===== config.mk =====
export PLATFORM = ihp-sg13g2
export DESIGN_NAME = sd_spi_phy_flat
export DESIGN_NICKNAME = d
export VERILOG_FILES = /design/src/rtl/sd_spi_phy_if.sv /design/src/rtl/sd_spi_phy.sv /design/src/flat_wrapper.sv
export SDC_FILE = /design/constraint.sdc
export NUM_CORES = 1
export LEC_CHECK = 0
export BUFFER_PORTS_ARGS = -buffer_cell sg13g2_buf_2
export CORE_ASPECT_RATIO = 0.8
export CORE_MARGIN = 20
export CORE_UTILIZATION = 56
export CTS_CLUSTER_DIAMETER = 150
export DETAILED_ROUTE_END_ITERATION = 10
export PLACE_DENSITY = 0.81
export SYNTH_ARGS = -nofsm -noshare
export SYNTH_HDL_FRONTEND = slang
export SYNTH_SLANG_ARGS = --single-unit

===== constraint.sdc =====
create_clock -name clk -period 1.6 [get_ports clk]
set_input_delay 0.16 -clock clk [delete_from_list [all_inputs] [get_ports clk]]
set_output_delay 0.16 -clock clk [all_outputs]
set_load 0.005 [all_outputs]

===== src/rtl/sd_spi_phy_if.sv =====
// sd_spi_phy_if: engine-side bus of the SD SPI PHY (arbitration, byte handshake, receive data).
//   master modport: used by the requesting engines (init/read/write).
//   slave modport : used by sd_spi_phy.
//   ch_req/ch_gnt        per-channel request / one-hot grant
//   ch_tx_valid/_data    per-channel byte offer, byte i at [8*i+7:8*i]
//   ch_cs_high           per-channel: clock this byte with SD_CSn high
//   tx_ready             PHY accepts a byte from the granted channel
//   rx_valid/rx_data     1-cycle pulse with the byte just received
//   busy                 byte shift in progress
interface sd_spi_phy_if #(
    parameter int NUM_CH = 2
);
    logic [NUM_CH-1:0]   ch_req;
    logic [NUM_CH-1:0]   ch_gnt;
    logic [NUM_CH-1:0]   ch_tx_valid;
    logic [8*NUM_CH-1:0] ch_tx_data;
    logic [NUM_CH-1:0]   ch_cs_high;
    logic                tx_ready;
    logic                rx_valid;
    logic [7:0]          rx_data;
    logic                busy;

    modport master (
        output ch_req, ch_tx_valid, ch_tx_data, ch_cs_high,
        input  ch_gnt, tx_ready, rx_valid, rx_data, busy
    );

    modport slave (
        input  ch_req, ch_tx_valid, ch_tx_data, ch_cs_high,
        output ch_gnt, tx_ready, rx_valid, rx_data, busy
    );
endinterface


===== src/rtl/sd_spi_phy.sv =====
// sd_spi_phy: SD-card SPI physical layer (mode 0, MSB first) with programmable SCLK
// divider and a round-robin arbiter letting NUM_CH engines share one card.
//   clk, rst      system clock, asynchronous active-high reset
//   speed_fast_i  0: CLK_DIV_INIT half-period, 1: CLK_DIV_FAST; sampled at byte handshake
//   sd_miso_i     card data out
//   sd_ck_o       SPI clock, idles low
//   sd_mosi_o     card data in, idles high
//   sd_csn_o      card select, active low
//   bus           engine-side interface (slave modport)
module sd_spi_phy #(
    parameter int CLK_DIV_INIT = 63,
    parameter int CLK_DIV_FAST = 0,
    parameter int DIV_W        = 8,
    parameter int NUM_CH       = 2
) (
    input  logic         clk,
    input  logic         rst,
    input  logic         speed_fast_i,
    input  logic         sd_miso_i,
    output logic         sd_ck_o,
    output logic         sd_mosi_o,
    output logic         sd_csn_o,
    sd_spi_phy_if.slave  bus
);
    localparam int PTR_W = (NUM_CH > 1) ? $clog2(NUM_CH) : 1;
    localparam logic [DIV_W-1:0] DIV_I = DIV_W'(CLK_DIV_INIT);
    localparam logic [DIV_W-1:0] DIV_F = DIV_W'(CLK_DIV_FAST);

    typedef enum logic [1:0] {IDLE, GRANT, XFER} state_t;

    state_t             state_q;
    logic [NUM_CH-1:0]  gnt_q;
    logic [PTR_W-1:0]   g_q, ptr_q, pick_d, idx;
    logic [DIV_W-1:0]   div_q, lim_q;
    logic [7:0]         sh_q, rx_sh_q, rx_data_q;
    logic [2:0]         bit_q;
    logic               tx_ready_q, rx_valid_q, busy_q, ck_q, mosi_q, csn_q, cs_low_q;

    // first requester at or after the round-robin pointer
    always_comb begin
        pick_d = '0;
        idx    = '0;
        for (int i = NUM_CH - 1; i >= 0; i--) begin
            idx = PTR_W'((int'(ptr_q) + i) % NUM_CH);
            if (bus.ch_req[idx]) pick_d = idx;
        end
    end

    always_ff @(posedge clk or posedge rst) begin
        if (rst) begin
            state_q    <= IDLE;
            gnt_q      <= '0;
            g_q        <= '0;
            ptr_q      <= '0;
            div_q      <= '0;
            lim_q      <= '0;
            sh_q       <= '0;
            rx_sh_q    <= 8'hFF;
            rx_data_q  <= 8'hFF;
            bit_q      <= '0;
            tx_ready_q <= 1'b0;
            rx_valid_q <= 1'b0;
            busy_q     <= 1'b0;
            ck_q       <= 1'b0;
            mosi_q     <= 1'b1;
            csn_q      <= 1'b1;
            cs_low_q   <= 1'b0;
        end else begin
            rx_valid_q <= 1'b0;
            case (state_q)
                IDLE: if (|bus.ch_req) begin
                    state_q    <= GRANT;
                    g_q        <= pick_d;
                    gnt_q      <= NUM_CH'(1) << pick_d;
                    tx_ready_q <= 1'b1;
                end
                GRANT: if (!bus.ch_req[g_q]) begin
                    state_q    <= IDLE;
                    gnt_q      <= '0;
                    tx_ready_q <= 1'b0;
                    csn_q      <= 1'b1;
                    cs_low_q   <= 1'b0;
                    ptr_q      <= (g_q == PTR_W'(NUM_CH - 1)) ? '0 : g_q + 1'b1;
                end else if (bus.ch_tx_valid[g_q] && tx_ready_q) begin
                    state_q    <= XFER;
                    tx_ready_q <= 1'b0;
                    busy_q     <= 1'b1;
                    sh_q       <= bus.ch_tx_data[8*g_q +: 8];
                    mosi_q     <= bus.ch_tx_data[8*g_q + 7];
                    // a cs_high byte lifts CSn only for itself; cs_low_q remembers the owner's selection
                    csn_q      <= bus.ch_cs_high[g_q];
                    cs_low_q   <= cs_low_q | ~bus.ch_cs_high[g_q];
                    lim_q      <= speed_fast_i ? DIV_F : DIV_I;
                    div_q      <= '0;
                    bit_q      <= '0;
                end
                XFER: if (div_q != lim_q) begin
                    div_q <= div_q + 1'b1;
                end else begin
                    div_q <= '0;
                    ck_q  <= ~ck_q;
                    if (!ck_q) begin
                        rx_sh_q <= {rx_sh_q[6:0], sd_miso_i};
                    end else if (bit_q == 3'd7) begin
                        state_q    <= GRANT;
                        tx_ready_q <= 1'b1;
                        busy_q     <= 1'b0;
                        rx_valid_q <= 1'b1;
                        rx_data_q  <= rx_sh_q;
                        mosi_q     <= 1'b1;
                        csn_q      <= ~cs_low_q;
                    end else begin
                        sh_q   <= {sh_q[6:0], 1'b0};
                        mosi_q <= sh_q[6];
                        bit_q  <= bit_q + 1'b1;
                    end
                end
                default: state_q <= IDLE;
            endcase
        end
    end

    assign bus.ch_gnt   = gnt_q;
    assign bus.tx_ready = tx_ready_q;
    assign bus.rx_valid = rx_valid_q;
    assign bus.rx_data  = rx_data_q;
    assign bus.busy     = busy_q;
    assign sd_ck_o      = ck_q;
    assign sd_mosi_o    = mosi_q;
    assign sd_csn_o     = csn_q;
endmodule

===== src/flat_wrapper.sv =====
// flat-port wrapper written by rule: the top's interface ports become plain ports
module sd_spi_phy_flat 
#(
    parameter int CLK_DIV_INIT = 63,
    parameter int CLK_DIV_FAST = 0,
    parameter int DIV_W        = 8,
    parameter int NUM_CH       = 2
)
  (clk, rst, speed_fast_i, sd_miso_i, sd_ck_o, sd_mosi_o, sd_csn_o, bus_ch_req, bus_ch_tx_valid, bus_ch_tx_data, bus_ch_cs_high, bus_ch_gnt, bus_tx_ready, bus_rx_valid, bus_rx_data, bus_busy);
  sd_spi_phy_if #(.NUM_CH(NUM_CH)) bus_i ();
  input  logic clk;
  input  logic rst;
  input  logic speed_fast_i;
  input  logic sd_miso_i;
  output logic sd_ck_o;
  output logic sd_mosi_o;
  output logic sd_csn_o;
  input wire logic [$bits(bus_i.ch_req)-1:0] bus_ch_req;
  input wire logic [$bits(bus_i.ch_tx_valid)-1:0] bus_ch_tx_valid;
  input wire logic [$bits(bus_i.ch_tx_data)-1:0] bus_ch_tx_data;
  input wire logic [$bits(bus_i.ch_cs_high)-1:0] bus_ch_cs_high;
  output wire logic [$bits(bus_i.ch_gnt)-1:0] bus_ch_gnt;
  output wire logic [$bits(bus_i.tx_ready)-1:0] bus_tx_ready;
  output wire logic [$bits(bus_i.rx_valid)-1:0] bus_rx_valid;
  output wire logic [$bits(bus_i.rx_data)-1:0] bus_rx_data;
  output wire logic [$bits(bus_i.busy)-1:0] bus_busy;
  assign bus_i.ch_req = bus_ch_req;
  assign bus_i.ch_tx_valid = bus_ch_tx_valid;
  assign bus_i.ch_tx_data = bus_ch_tx_data;
  assign bus_i.ch_cs_high = bus_ch_cs_high;
  assign bus_ch_gnt = bus_i.ch_gnt;
  assign bus_tx_ready = bus_i.tx_ready;
  assign bus_rx_valid = bus_i.rx_valid;
  assign bus_rx_data = bus_i.rx_data;
  assign bus_busy = bus_i.busy;
  sd_spi_phy #(.CLK_DIV_INIT(CLK_DIV_INIT), .CLK_DIV_FAST(CLK_DIV_FAST), .DIV_W(DIV_W), .NUM_CH(NUM_CH)) u_core (.clk(clk), .rst(rst), .speed_fast_i(speed_fast_i), .sd_miso_i(sd_miso_i), .sd_ck_o(sd_ck_o), .sd_mosi_o(sd_mosi_o), .sd_csn_o(sd_csn_o), .bus(bus_i));
endmodule

==> results of run 1 <==
cells in the mapped netlist:
cell type | count | area share
dfrbpq_1 | 48 | 0.54
o21ai_1 | 39 | 0.081
inv_1 | 22 | 0.027
nand2_1 | 22 | 0.036
a21oi_1 | 20 | 0.041
mux2_1 | 18 | 0.075
nor2_1 | 15 | 0.025
nand3_1 | 11 | 0.023
nor2b_1 | 10 | 0.021
buf_1 | 7 | 0.012
nor3_1 | 7 | 0.014
buf_2 | 6 | 0.012
nand2b_1 | 6 | 0.012
a21o_1 | 4 | 0.012
a22oi_1 | 4 | 0.0099
and2_1 | 2 | 0.0041
and3_1 | 2 | 0.0058
buf_4 | 2 | 0.0066
nand2_2 | 2 | 0.0050
nand3b_1 | 2 | 0.0058
nand4_1 | 2 | 0.0050
nor2b_2 | 2 | 0.0058
and4_1 | 1 | 0.0033
buf_8 | 1 | 0.0054
nor4_1 | 1 | 0.0025
nor4_2 | 1 | 0.0050
or2_1 | 1 | 0.0021
or3_1 | 1 | 0.0029
xor2_1 | 1 | 0.0033
worst max-delay path: cells and delay by family (launching register included):
family | cells | cell delay [ns]
AOI/OAI and AO/OA | 3 | 0.35
buffers and inverters | 2 | 0.32
DFF | 1 | 0.25
muxes | 1 | 0.17
and+or+nand+nor | 1 | 0.25
report_power, final:
group	switching (mW)	total, mW	internal (mW)
Clock	0.244	0.451	0.207
Combinational	0.532	1.00	0.470
Sequential	0.209	2.34	2.13
cell type report:
type,instances,area (sq um),share of cell area
Timing Repair Buffer,70,586,0.119
Clock buffer,9,131,0.0264
Multi-Input combinational cell,174,1750,0.355
Sequential cell,48,2350,0.476
Inverter,22,120,0.0242
layer usage:
layer / vias to the layer above / part of all wire / global-route usage / wire, microns
Metal3: 16 / 0.43 / 0.101 / 3110
Metal1: 1047 / - / - / -
Metal5: - / 0 / 0 / 0
Metal4: 0 / 0.010 / 0 / 75
Metal2: 802 / 0.56 / 0.160 / 4020
layout by cell type, fill, tap and decap left out, types with 4 or more instances in the layout:
cell / count
nor2_1: 15
buf_4: 9
buf_2: 43
o21ai_1: 39
nand2_1: 22
nand3_1: 11
nor3_1: 7
mux2_1: 18
dfrbpq_1: 48
buf_1: 27
a21o_1: 4
nor2b_1: 10
a21oi_1: 20
nand2b_1: 6
a22oi_1: 4
inv_1: 22
sequential cells by signal, summed over array words and instances, names as in the netlist:
register             count
u_core.g_q               1
u_core.state_q           2
u_core.sd_csn_o          1
u_core.sd_ck_o           1
u_core.bit_q             3
u_core.bus.rx_valid      1
u_core.rx_sh_q           8
u_core.bus.busy          1
u_core.ptr_q             1
u_core.bus.tx_ready      1
u_core.sd_mosi_o         1
u_core.bus.ch_gnt        2
u_core.cs_low_q          1
u_core.div_q             8
u_core.sh_q              7
u_core.bus.rx_data       8
u_core.lim_q             1
cells by family (layout without fill, tap and decap cells):
family / count (synthesis) / count (layout) / share of synthesized area
compound gates: 67 / 67 / 0.144
xor+xnor: 1 / 1 / 0.00331
buf+inv: 38 / 101 / 0.0633
flops: 48 / 48 / 0.536
mux: 18 / 18 / 0.0745
simple gates: 88 / 88 / 0.179
how the worst max path moves through the flow:
stage	depth (start not counted)	startpoint	end	slack [ns]
finish	7	u_core.div_q[1]	u_core.sh_q[4]	0.13
global route	7	u_core.div_q[1]	u_core.sh_q[4]	0.02
CTS	7	u_core.div_q[0]	u_core.sh_q[4]	0.09
detailed placement	7	u_core.div_q[0]	u_core.sh_q[4]	0.11
global placement	7	u_core.div_q[1]	u_core.sh_q[2]	0.20
floorplan	8	u_core.div_q[1]	u_core.bus.rx_data[2]	0.34
==> PnR_summary.wiki, run 1 <==
{| class="wikitable"
! Metric !! Value
|-
| Outcome || completed
|-
| DR vias/cell || 5.77
|-
| Initial detailed-routing violation count || 110
|-
| DPL Wire Length || 5.65 mm
|-
| Post-route fraction of the period consumed by the critical path || 0.921
|-
| Share of layout cells above drive strength 1 || 0.176
|-
| Cell count after synthesis || 260
|-
| Total instance count after detailed placement || 313
|-
| Setup_tns || 0 ns
|-
| Area of all placed cells without fillers || 0.00494 sq mm
|-
| Mean Syn Cell Area || 16.9 sq um
|-
| Post-Syn Nets || 286
|-
| Max-fanout violation count || 0
|-
| Category of the worst setup path launch point || register
|-
| GRT Resource Usage Total || 0.0633
|-
| CTS Hold Bufs || 0
|-
| Number of filler instances in the final layout || 374
|-
| Buffer count from post-CTS setup fixing || 0
|-
| Setup repair after global routing missed its margin || false
|-
| CP peak stage delay || 0.25 ns
|-
| Clock transition at the register clock pins on the worst setup and hold paths after CTS || 0.05 ns
|-
| Number of buffers created by CTS || 9
|-
| Remaining antenna violation count after routing || 0
|-
| H-tree level count || 3
|-
| Least-Margin Pin Slew || 0.226 ns
|-
| Tightest slew margin relative to the limit || 0.910
|-
| Die area || 0.0166 sq mm
|-
| Maximum number of pins on one net before global-route repair || 9
|-
| Netlist area before placement || 0.00438 sq mm
|-
| Site Rows || 20
|-
| Slowest stage cell, crit path || dfrbpq_1
|-
| Critical path cell sequence || and4_1 -> a22oi_1 -> buf_1 -> o21ai_1 -> o21ai_1 -> buf_1 -> mux2_1
|-
| Final Hold Vio Count || 0
|-
| Maximum frequency from static timing analysis || 679 MHz
|-
| Critical hold path startpoint || sd_miso_i
|-
| Sequential area share after synthesis || 0.536
|-
| Vias || 1865
|-
| Required time worst endpoint || 1.71 ns
|-
| Final #Nets || 351
|-
| Die height || 119 microns
|-
| Detail-routed net length per standard cell || 22.3 microns
|-
| Number of antenna violations at the first check in global routing || 0
|-
| P&R area growth vs syn || 12.7%
|-
| Routability cong. || 0.498
|-
| Post-synthesis sequential element count || 48
|-
| Remaining DRCs || 0
|-
| Worst Hold Margin || 0.0602 ns
|-
| Root buffer cell || buf_4
|-
| Final worst slack || 0.126 ns
|-
| Total of warnings raised by yosys || 1
|-
| Power per cell area || 768 mW/mm^2
|-
| Final Util || 0.664
|-
| Number of port buffers || 41
|-
| Total overflow reported by the global router || 0
|-
| Vias in the first global route || 1982
|-
| Distinct cell type count after synthesis || 29
|-
| Final setup violating endpoints || 0
|-
| VDD IR max || 0.00601 V
|-
| Number of diodes added for antenna fixing || 0
|-
| Hold path endpoint || u_core.rx_sh_q[0]
|-
| Cell count of the worst reg-to-reg path || 7
|-
| Aggregate routed wire length || 7.20 mm
|-
| Max_cap viols || 0
|-
| Area of placed instances || 0.00480 sq mm
|-
| PostCTS Resize Cnt || 0
|-
| Standby leakage power || 180 nW
|-
| Crit Path Category || reg2reg
|-
| Width of the chip || 139 microns
|-
| Setup slack of the worst register-to-register path || 0.13 ns
|-
| Endpoint kind of the worst setup timing path || register
|-
| Start of the worst register-to-register path || u_core.div_q[1]
|-
| Setup Slack @ Placement || 0.106 ns
|-
| Total iterations of the first detailed-routing run || 4
|-
| Max Clock Skew || 0.00264 ns
|-
| Post-layout minimum cycle time || 1.47 ns
|-
| Buffers from clock root to sink, at most || 2
|-
| Capture point of the worst reg-to-reg path || u_core.sh_q[4]
|-
| First-pass GRT wire length || 11.8 mm
|-
| Final cell count without fillers || 323
|-
| Initial core utilization || 0.589
|-
| Number of slew-limit violations in the final report || 0
|-
| Arrival time at the worst endpoint || 1.58 ns
|-
| Clock latency at the later pin of the worst-skew pair || 0.22 ns
|-
| Depth of the worst hold-timing path || 2
|-
| Sinks on Clock Net || 48
|-
| # IOs || 42
|-
| Hold crit path type || in2reg
|-
| Core region area || 0.00744 sq mm
|-
| Total power consumption of the routed design || 3.80 mW
|-
| Maximum fanout encountered on the critical timing path || 8
|-
| TritonCTS clock tree || done
|-
| Tapcells || 0
|}
(Power assumes the default switching activity.)
==> run 2, diff against run 1 <==
- CELL_PAD_IN_SITES_DETAIL_PLACEMENT: unset -> 0
- CELL_PAD_IN_SITES_GLOBAL_PLACEMENT: unset -> 1
- CORE_UTILIZATION: 56 -> 45
- PLACE_DENSITY: 0.81 -> unset
- PLACE_DENSITY_LB_ADDON: unset -> 0.1
==> PnR_summary.wiki, run 2 (same netlist as run 1, synthesis figures left out) <==
{| class="wikitable"
! Metric !! Value
|-
| Start of the worst register-to-register path || u_core.div_q[4]
|-
| Post-layout minimum cycle time || 1.43 ns
|-
| Commonest non-fill, non-tap cell in the layout || dfrbpq_1
|-
| Standby leakage power || 279 nW
|-
| Register share of total power || 0.617
|-
| Setup Slack @ Placement || 0.189 ns
|-
| # IOs || 42
|-
| CTS Hold Bufs || 0
|-
| Site Rows || 22
|-
| Arrival time at the worst endpoint || 1.54 ns
|-
| Vias || 1873
|-
| Max_cap viols || 0
|-
| Source of the critical timing path || u_core.div_q[4]
|-
| Number of filler instances in the final layout || 530
|-
| DR vias/cell || 5.78
|-
| Sinks on Clock Net || 48
|-
| Share of layout cells above drive strength 1 || 0.176
|-
| Number of slew-limit violations in the final report || 0
|-
| Remaining DRCs || 0
|-
| CP peak stage delay || 0.23 ns
|-
| Crit Path Category || reg2reg
|-
| Number of port buffers || 41
|-
| Power per cell area || 755 mW/mm^2
|-
| VDD IR max || 0.00569 V
|-
| Post-route fraction of the period consumed by the critical path || 0.891
|-
| Hold crit path type || in2reg
|-
| Width of the chip || 150 microns
|-
| TritonCTS clock tree || done
|-
| Final worst slack || 0.175 ns
|-
| Detail-routed net length per standard cell || 22.2 microns
|-
| Buffers from clock root to sink, at most || 2
|-
| Setup_tns || 0 ns
|-
| Most frequent cells in the layout || dfrbpq_1 (48), buf_2 (41), o21ai_1 (39)
|-
| Final #Nets || 352
|-
| Number of diodes added for antenna fixing || 0
|-
| DPL Wire Length || 5.65 mm
|-
| GRT Resource Usage Total || 0.0532
|-
| Maximum frequency from static timing analysis || 702 MHz
|-
| Clock transition at the register clock pins on the worst setup and hold paths after CTS || 0.04 ns
|-
| Root buffer cell || buf_4
|-
| Aggregate routed wire length || 7.18 mm
|-
| Number of buffers created by CTS || 9
|-
| Outcome || completed
|-
| Internal power component || 2.81 mW
|-
| Total iterations of the first detailed-routing run || 4
|-
| Power dissipated by switching net loads || 0.954 mW
|-
| Tightest slew margin relative to the limit || 0.843
|-
| Portion of total power attributed to the clock network || 0.119
|-
| Clock latency at the later pin of the worst-skew pair || 0.23 ns
|-
| Maximum fanout encountered on the critical timing path || 8
|-
| Final setup violating endpoints || 0
|-
| H-tree level count || 3
|-
| First-pass GRT wire length || 11.7 mm
|-
| Initial core utilization || 0.480
|-
| Endpoint kind of the worst setup timing path || register
|-
| Die height || 128 microns
|-
| Vias in the first global route || 2013
|-
| Max Clock Skew || 0.00360 ns
|-
| Buffer count from post-CTS setup fixing || 0
|-
| Number of antenna violations at the first check in global routing || 0
|-
| Switching portion of total power || 0.254
|-
| Initial detailed-routing violation count || 57
|-
| Setup repair after global routing missed its margin || false
|-
| Total power consumption of the routed design || 3.76 mW
|-
| Remaining antenna violation count after routing || 0
|-
| Required time worst endpoint || 1.71 ns
|-
| Sum of buffers and inverters on the critical path || 2
|-
| Die area || 0.0193 sq mm
|-
| Core region area || 0.00914 sq mm
|-
| Total overflow reported by the global router || 0
|-
| P&R area growth vs syn || 13.6%
|-
| Critical hold path startpoint || sd_miso_i
|-
| PostCTS Resize Cnt || 0
|-
| Least-Margin Pin Slew || 0.393 ns
|-
| Routability cong. || 0.498
|-
| Maximum number of pins on one net before global-route repair || 9
|-
| Final Hold Vio Count || 0
|-
| Kind of cell with the highest combined delay on the critical path || compound AO/OA/AOI/OAI gates
|-
| Category of the worst setup path launch point || register
|-
| Slowest stage cell, crit path || dfrbpq_1
|-
| Portion of total power attributed to combinational logic || 0.265
|-
| Max-fanout violation count || 0
|-
| Tapcells || 0
|-
| Critical path cell sequence || nor4_1 -> a22oi_1 -> buf_1 -> o21ai_1 -> o21ai_1 -> buf_1 -> mux2_1
|}
-- run 2: changes by cell type in the layout (fill, tap and decap cells not counted) --
cell	previous run	this run
buf_8	0	2
buf_1	27	28
buf_2	43	41
-- run 2: layout make-up --
class	count	area, sq um	share of cell area
Sequential cell	48	2350	0.472
Multi-Input combinational cell	174	1750	0.352
Timing Repair Buffer	71	622	0.125
Clock buffer	9	131	0.0262
Inverter	22	120	0.0241
-- run 2: path summary, 6_finish.rpt --
check                                         to  depth (start not counted)  slack, ns
max                               u_core.sh_q[6]                          7       0.17
min                            u_core.rx_sh_q[0]                          2       0.06
max reg2reg                       u_core.sh_q[6]                          7       0.17
min reg2reg                u_core.bus.rx_data[7]                          2       0.29
max in group asynchronous    u_core.bus.tx_ready                          4       0.91
min in group asynchronous      u_core.rx_sh_q[3]                          2       0.31
-- run 2: power by group through the flow --
stage | combinational (mW) | clock [mW] | sequential, mW
final | 0.995 | 0.446 | 2.32
after global routing | 1.13 | 0.502 | 2.35
after CTS | 1.01 | 0.462 | 2.32
after detailed placement | 1.00 | 0 | 2.34
after global placement | 0.992 | 0 | 2.34
after floorplan | 0.785 | 0 | 2.29
-- run 2: layer usage --
| metal | wire (microns) | share of wire | up-vias | track usage |
|---|---|---|---|---|
| Metal1 | - | - | 1049 | - |
| Metal2 | 3800 | 0.53 | 806 | 0.127 |
| Metal3 | 3290 | 0.46 | 18 | 0.0899 |
| Metal4 | 90 | 0.013 | 0 | 0 |
| Metal5 | 0 | 0 | - | 0 |
-- run 2: metrics by stage --
| step | hold WS, ns | util | cell area, sq um | cells |
|---|---|---|---|---|
| finish | 0.0573 | 0.545 | 4980 | 324 |
| global route | 0.0262 | 0.545 | 4980 | 324 |
| CTS | 0.0481 | 0.545 | 4980 | 324 |
| detailed placement | 0.281 | 0.530 | 4850 | 315 |
| global placement | 0.278 | 0.530 | 4850 | 315 |
| floorplan | 0.232 | - | 4380 | 260 |
==> run 3, diff against run 2 <==
- PLACE_DENSITY: unset -> 0.85
- PLACE_DENSITY_LB_ADDON: 0.1 -> unset
==> PnR_summary.wiki, run 3 (same netlist as run 1, synthesis figures left out) <==
{| class="wikitable"
! Metric !! Value
|-
| Outcome || completed
|-
| Capture point of the worst reg-to-reg path || u_core.sh_q[5]
|-
| Initial detailed-routing violation count || 59
|-
| Hold path endpoint || u_core.rx_sh_q[0]
|-
| Hold crit path type || in2reg
|-
| Number of buffers created by CTS || 9
|-
| Endpoint kind of the worst setup timing path || register
|-
| Remaining antenna violation count after routing || 0
|-
| Number of antenna violations at the first check in global routing || 0
|-
| Maximum fanout encountered on the critical timing path || 8
|-
| Category of the worst setup path launch point || register
|-
| Final #Nets || 350
|-
| Required time worst endpoint || 1.72 ns
|-
| Detail-routed net length per standard cell || 22.2 microns
|-
| Post-route fraction of the period consumed by the critical path || 0.919
|-
| Root buffer cell || buf_4
|-
| Switching portion of total power || 0.257
|-
| Buffer count from post-CTS setup fixing || 0
|-
| Die area || 0.0193 sq mm
|-
| Number of port buffers || 41
|-
| Clock transition at the register clock pins on the worst setup and hold paths after CTS || 0.05 ns
|-
| Max Clock Skew || 0.00469 ns
|-
| Maximum frequency from static timing analysis || 680 MHz
|-
| Portion of total power attributed to the clock network || 0.122
|-
| Final cell count without fillers || 322
|-
| H-tree level count || 3
|-
| Number of slew-limit violations in the final report || 0
|-
| Register share of total power || 0.616
|-
| Portion of total power attributed to combinational logic || 0.262
|-
| GRT Resource Usage Total || 0.0538
|-
| Standby leakage power || 287 nW
|-
| Setup repair after global routing missed its margin || false
|-
| Cell count of the worst reg-to-reg path || 7
|-
| Width of the chip || 150 microns
|-
| Die height || 128 microns
|-
| P&R area growth vs syn || 12.5%
|-
| First-pass GRT wire length || 11.6 mm
|-
| Tapcells || 0
|-
| Buffers from clock root to sink, at most || 2
|-
| Remaining DRCs || 0
|-
| Internal power component || 2.80 mW
|-
| Vias in the first global route || 1906
|-
| TritonCTS clock tree || done
|-
| Sinks on Clock Net || 48
|-
| Site Rows || 22
|-
| Initial core utilization || 0.480
|-
| Commonest non-fill, non-tap cell in the layout || dfrbpq_1
|-
| Crit Path Category || reg2reg
|-
| VDD IR max || 0.00893 V
|-
| Clock latency at the later pin of the worst-skew pair || 0.23 ns
|-
| Setup_tns || 0 ns
|-
| Start of the worst register-to-register path || u_core.div_q[0]
|-
| Setup slack of the worst register-to-register path || 0.13 ns
|-
| Final Hold Vio Count || 0
|-
| DPL Wire Length || 5.56 mm
|-
| Maximum number of pins on one net before global-route repair || 9
|-
| Power dissipated by switching net loads || 0.972 mW
|-
| Total instance count after detailed placement || 313
|-
| Aggregate routed wire length || 7.15 mm
|-
| # IOs || 42
|-
| CTS Hold Bufs || 0
|-
| Least-Margin Pin Slew || 0.297 ns
|-
| Tightest slew margin relative to the limit || 0.882
|-
| Arrival time at the worst endpoint || 1.59 ns
|-
| DR vias/cell || 5.69
|-
| Final worst slack || 0.130 ns
|-
| Final setup violating endpoints || 0
|-
| Total overflow reported by the global router || 0
|-
| Vias || 1832
|-
| Power per cell area || 765 mW/mm^2
|-
| Max_cap viols || 0
|-
| Depth of the worst hold-timing path || 2
|-
| Share of layout cells above drive strength 1 || 0.171
|-
| Post-layout minimum cycle time || 1.47 ns
|-
| Most frequent cells in the layout || dfrbpq_1 (48), buf_2 (41), o21ai_1 (39)
|-
| PostCTS Resize Cnt || 0
|-
| Critical hold path startpoint || sd_miso_i
|-
| Number of filler instances in the final layout || 510
|-
| Number of diodes added for antenna fixing || 0
|-
| Max-fanout violation count || 0
|-
| Total iterations of the first detailed-routing run || 4
|-
| Routability cong. || 0.493
|-
| Core region area || 0.00914 sq mm
|-
| Setup Slack @ Placement || 0.142 ns
|}
[run 3: cell types whose count changed in the layout (fill, tap and decap cells not counted), sizes merged]
| cell | previous run | this run |
|---|---|---|
| buf | 80 | 78 |
[run 3: layout make-up]
type | count | area, sq um | area share
inverters | 22 | 120 | 0.0243
repair buffers | 69 | 575 | 0.117
clock buffers | 9 | 131 | 0.0265
flip-flops and latches | 48 | 2350 | 0.477
multi-input cells | 174 | 1750 | 0.356
[run 3: critical path, cell delays in order (launching register included)]
cell and delay, ns:
dfrbpq_1 0.25, and4_1 0.24, a22oi_1 0.16, buf_1 0.16, o21ai_1 0.13, o21ai_1 0.07, buf_1 0.17, mux2_1 0.17
[run 3: worst max path at each step]
stage | from | end | slack, ns
final | u_core.div_q[0] | u_core.sh_q[5] | 0.13
after detailed placement | u_core.div_q[1] | u_core.sh_q[3] | 0.14
after CTS | u_core.div_q[0] | u_core.sh_q[5] | 0.13
after floorplan | u_core.div_q[1] | u_core.bus.rx_data[2] | 0.34
after global placement | u_core.div_q[1] | u_core.sh_q[4] | 0.18
after global routing | u_core.div_q[0] | u_core.sh_q[1] | 0.03
[run 3: metal layers]
metal   part of all wire  wire (microns)  GRT usage
Metal4            0.0049              35          0
Metal3              0.45            3190     0.0895
Metal2              0.55            3910      0.130
Metal5                 0               0          0
[run 3: through the flow]
step / utilization / power [mW] / cell area, sq um / hold WS [ns]
6_report: 0.540 / 3.77 / 4930 / 0.0545
5_1_grt: 0.540 / 3.99 / 4930 / 0.0331
4_1_cts: 0.540 / 3.79 / 4930 / 0.0444
3_5_place_dp: 0.525 / 3.34 / 4800 / 0.282
3_3_place_gp: 0.525 / 3.31 / 4800 / 0.281
2_1_floorplan: - / 3.07 / 4380 / 0.232
[run 3: power groups by stage]
stage	logic, mW	clock network [mW]	registers (mW)
after floorplan	0.785	0	2.29
after CTS	0.993	0.470	2.33
after detailed placement	0.989	0	2.35
after global placement	0.970	0	2.34
final	0.989	0.460	2.33
after global routing	1.12	0.515	2.36
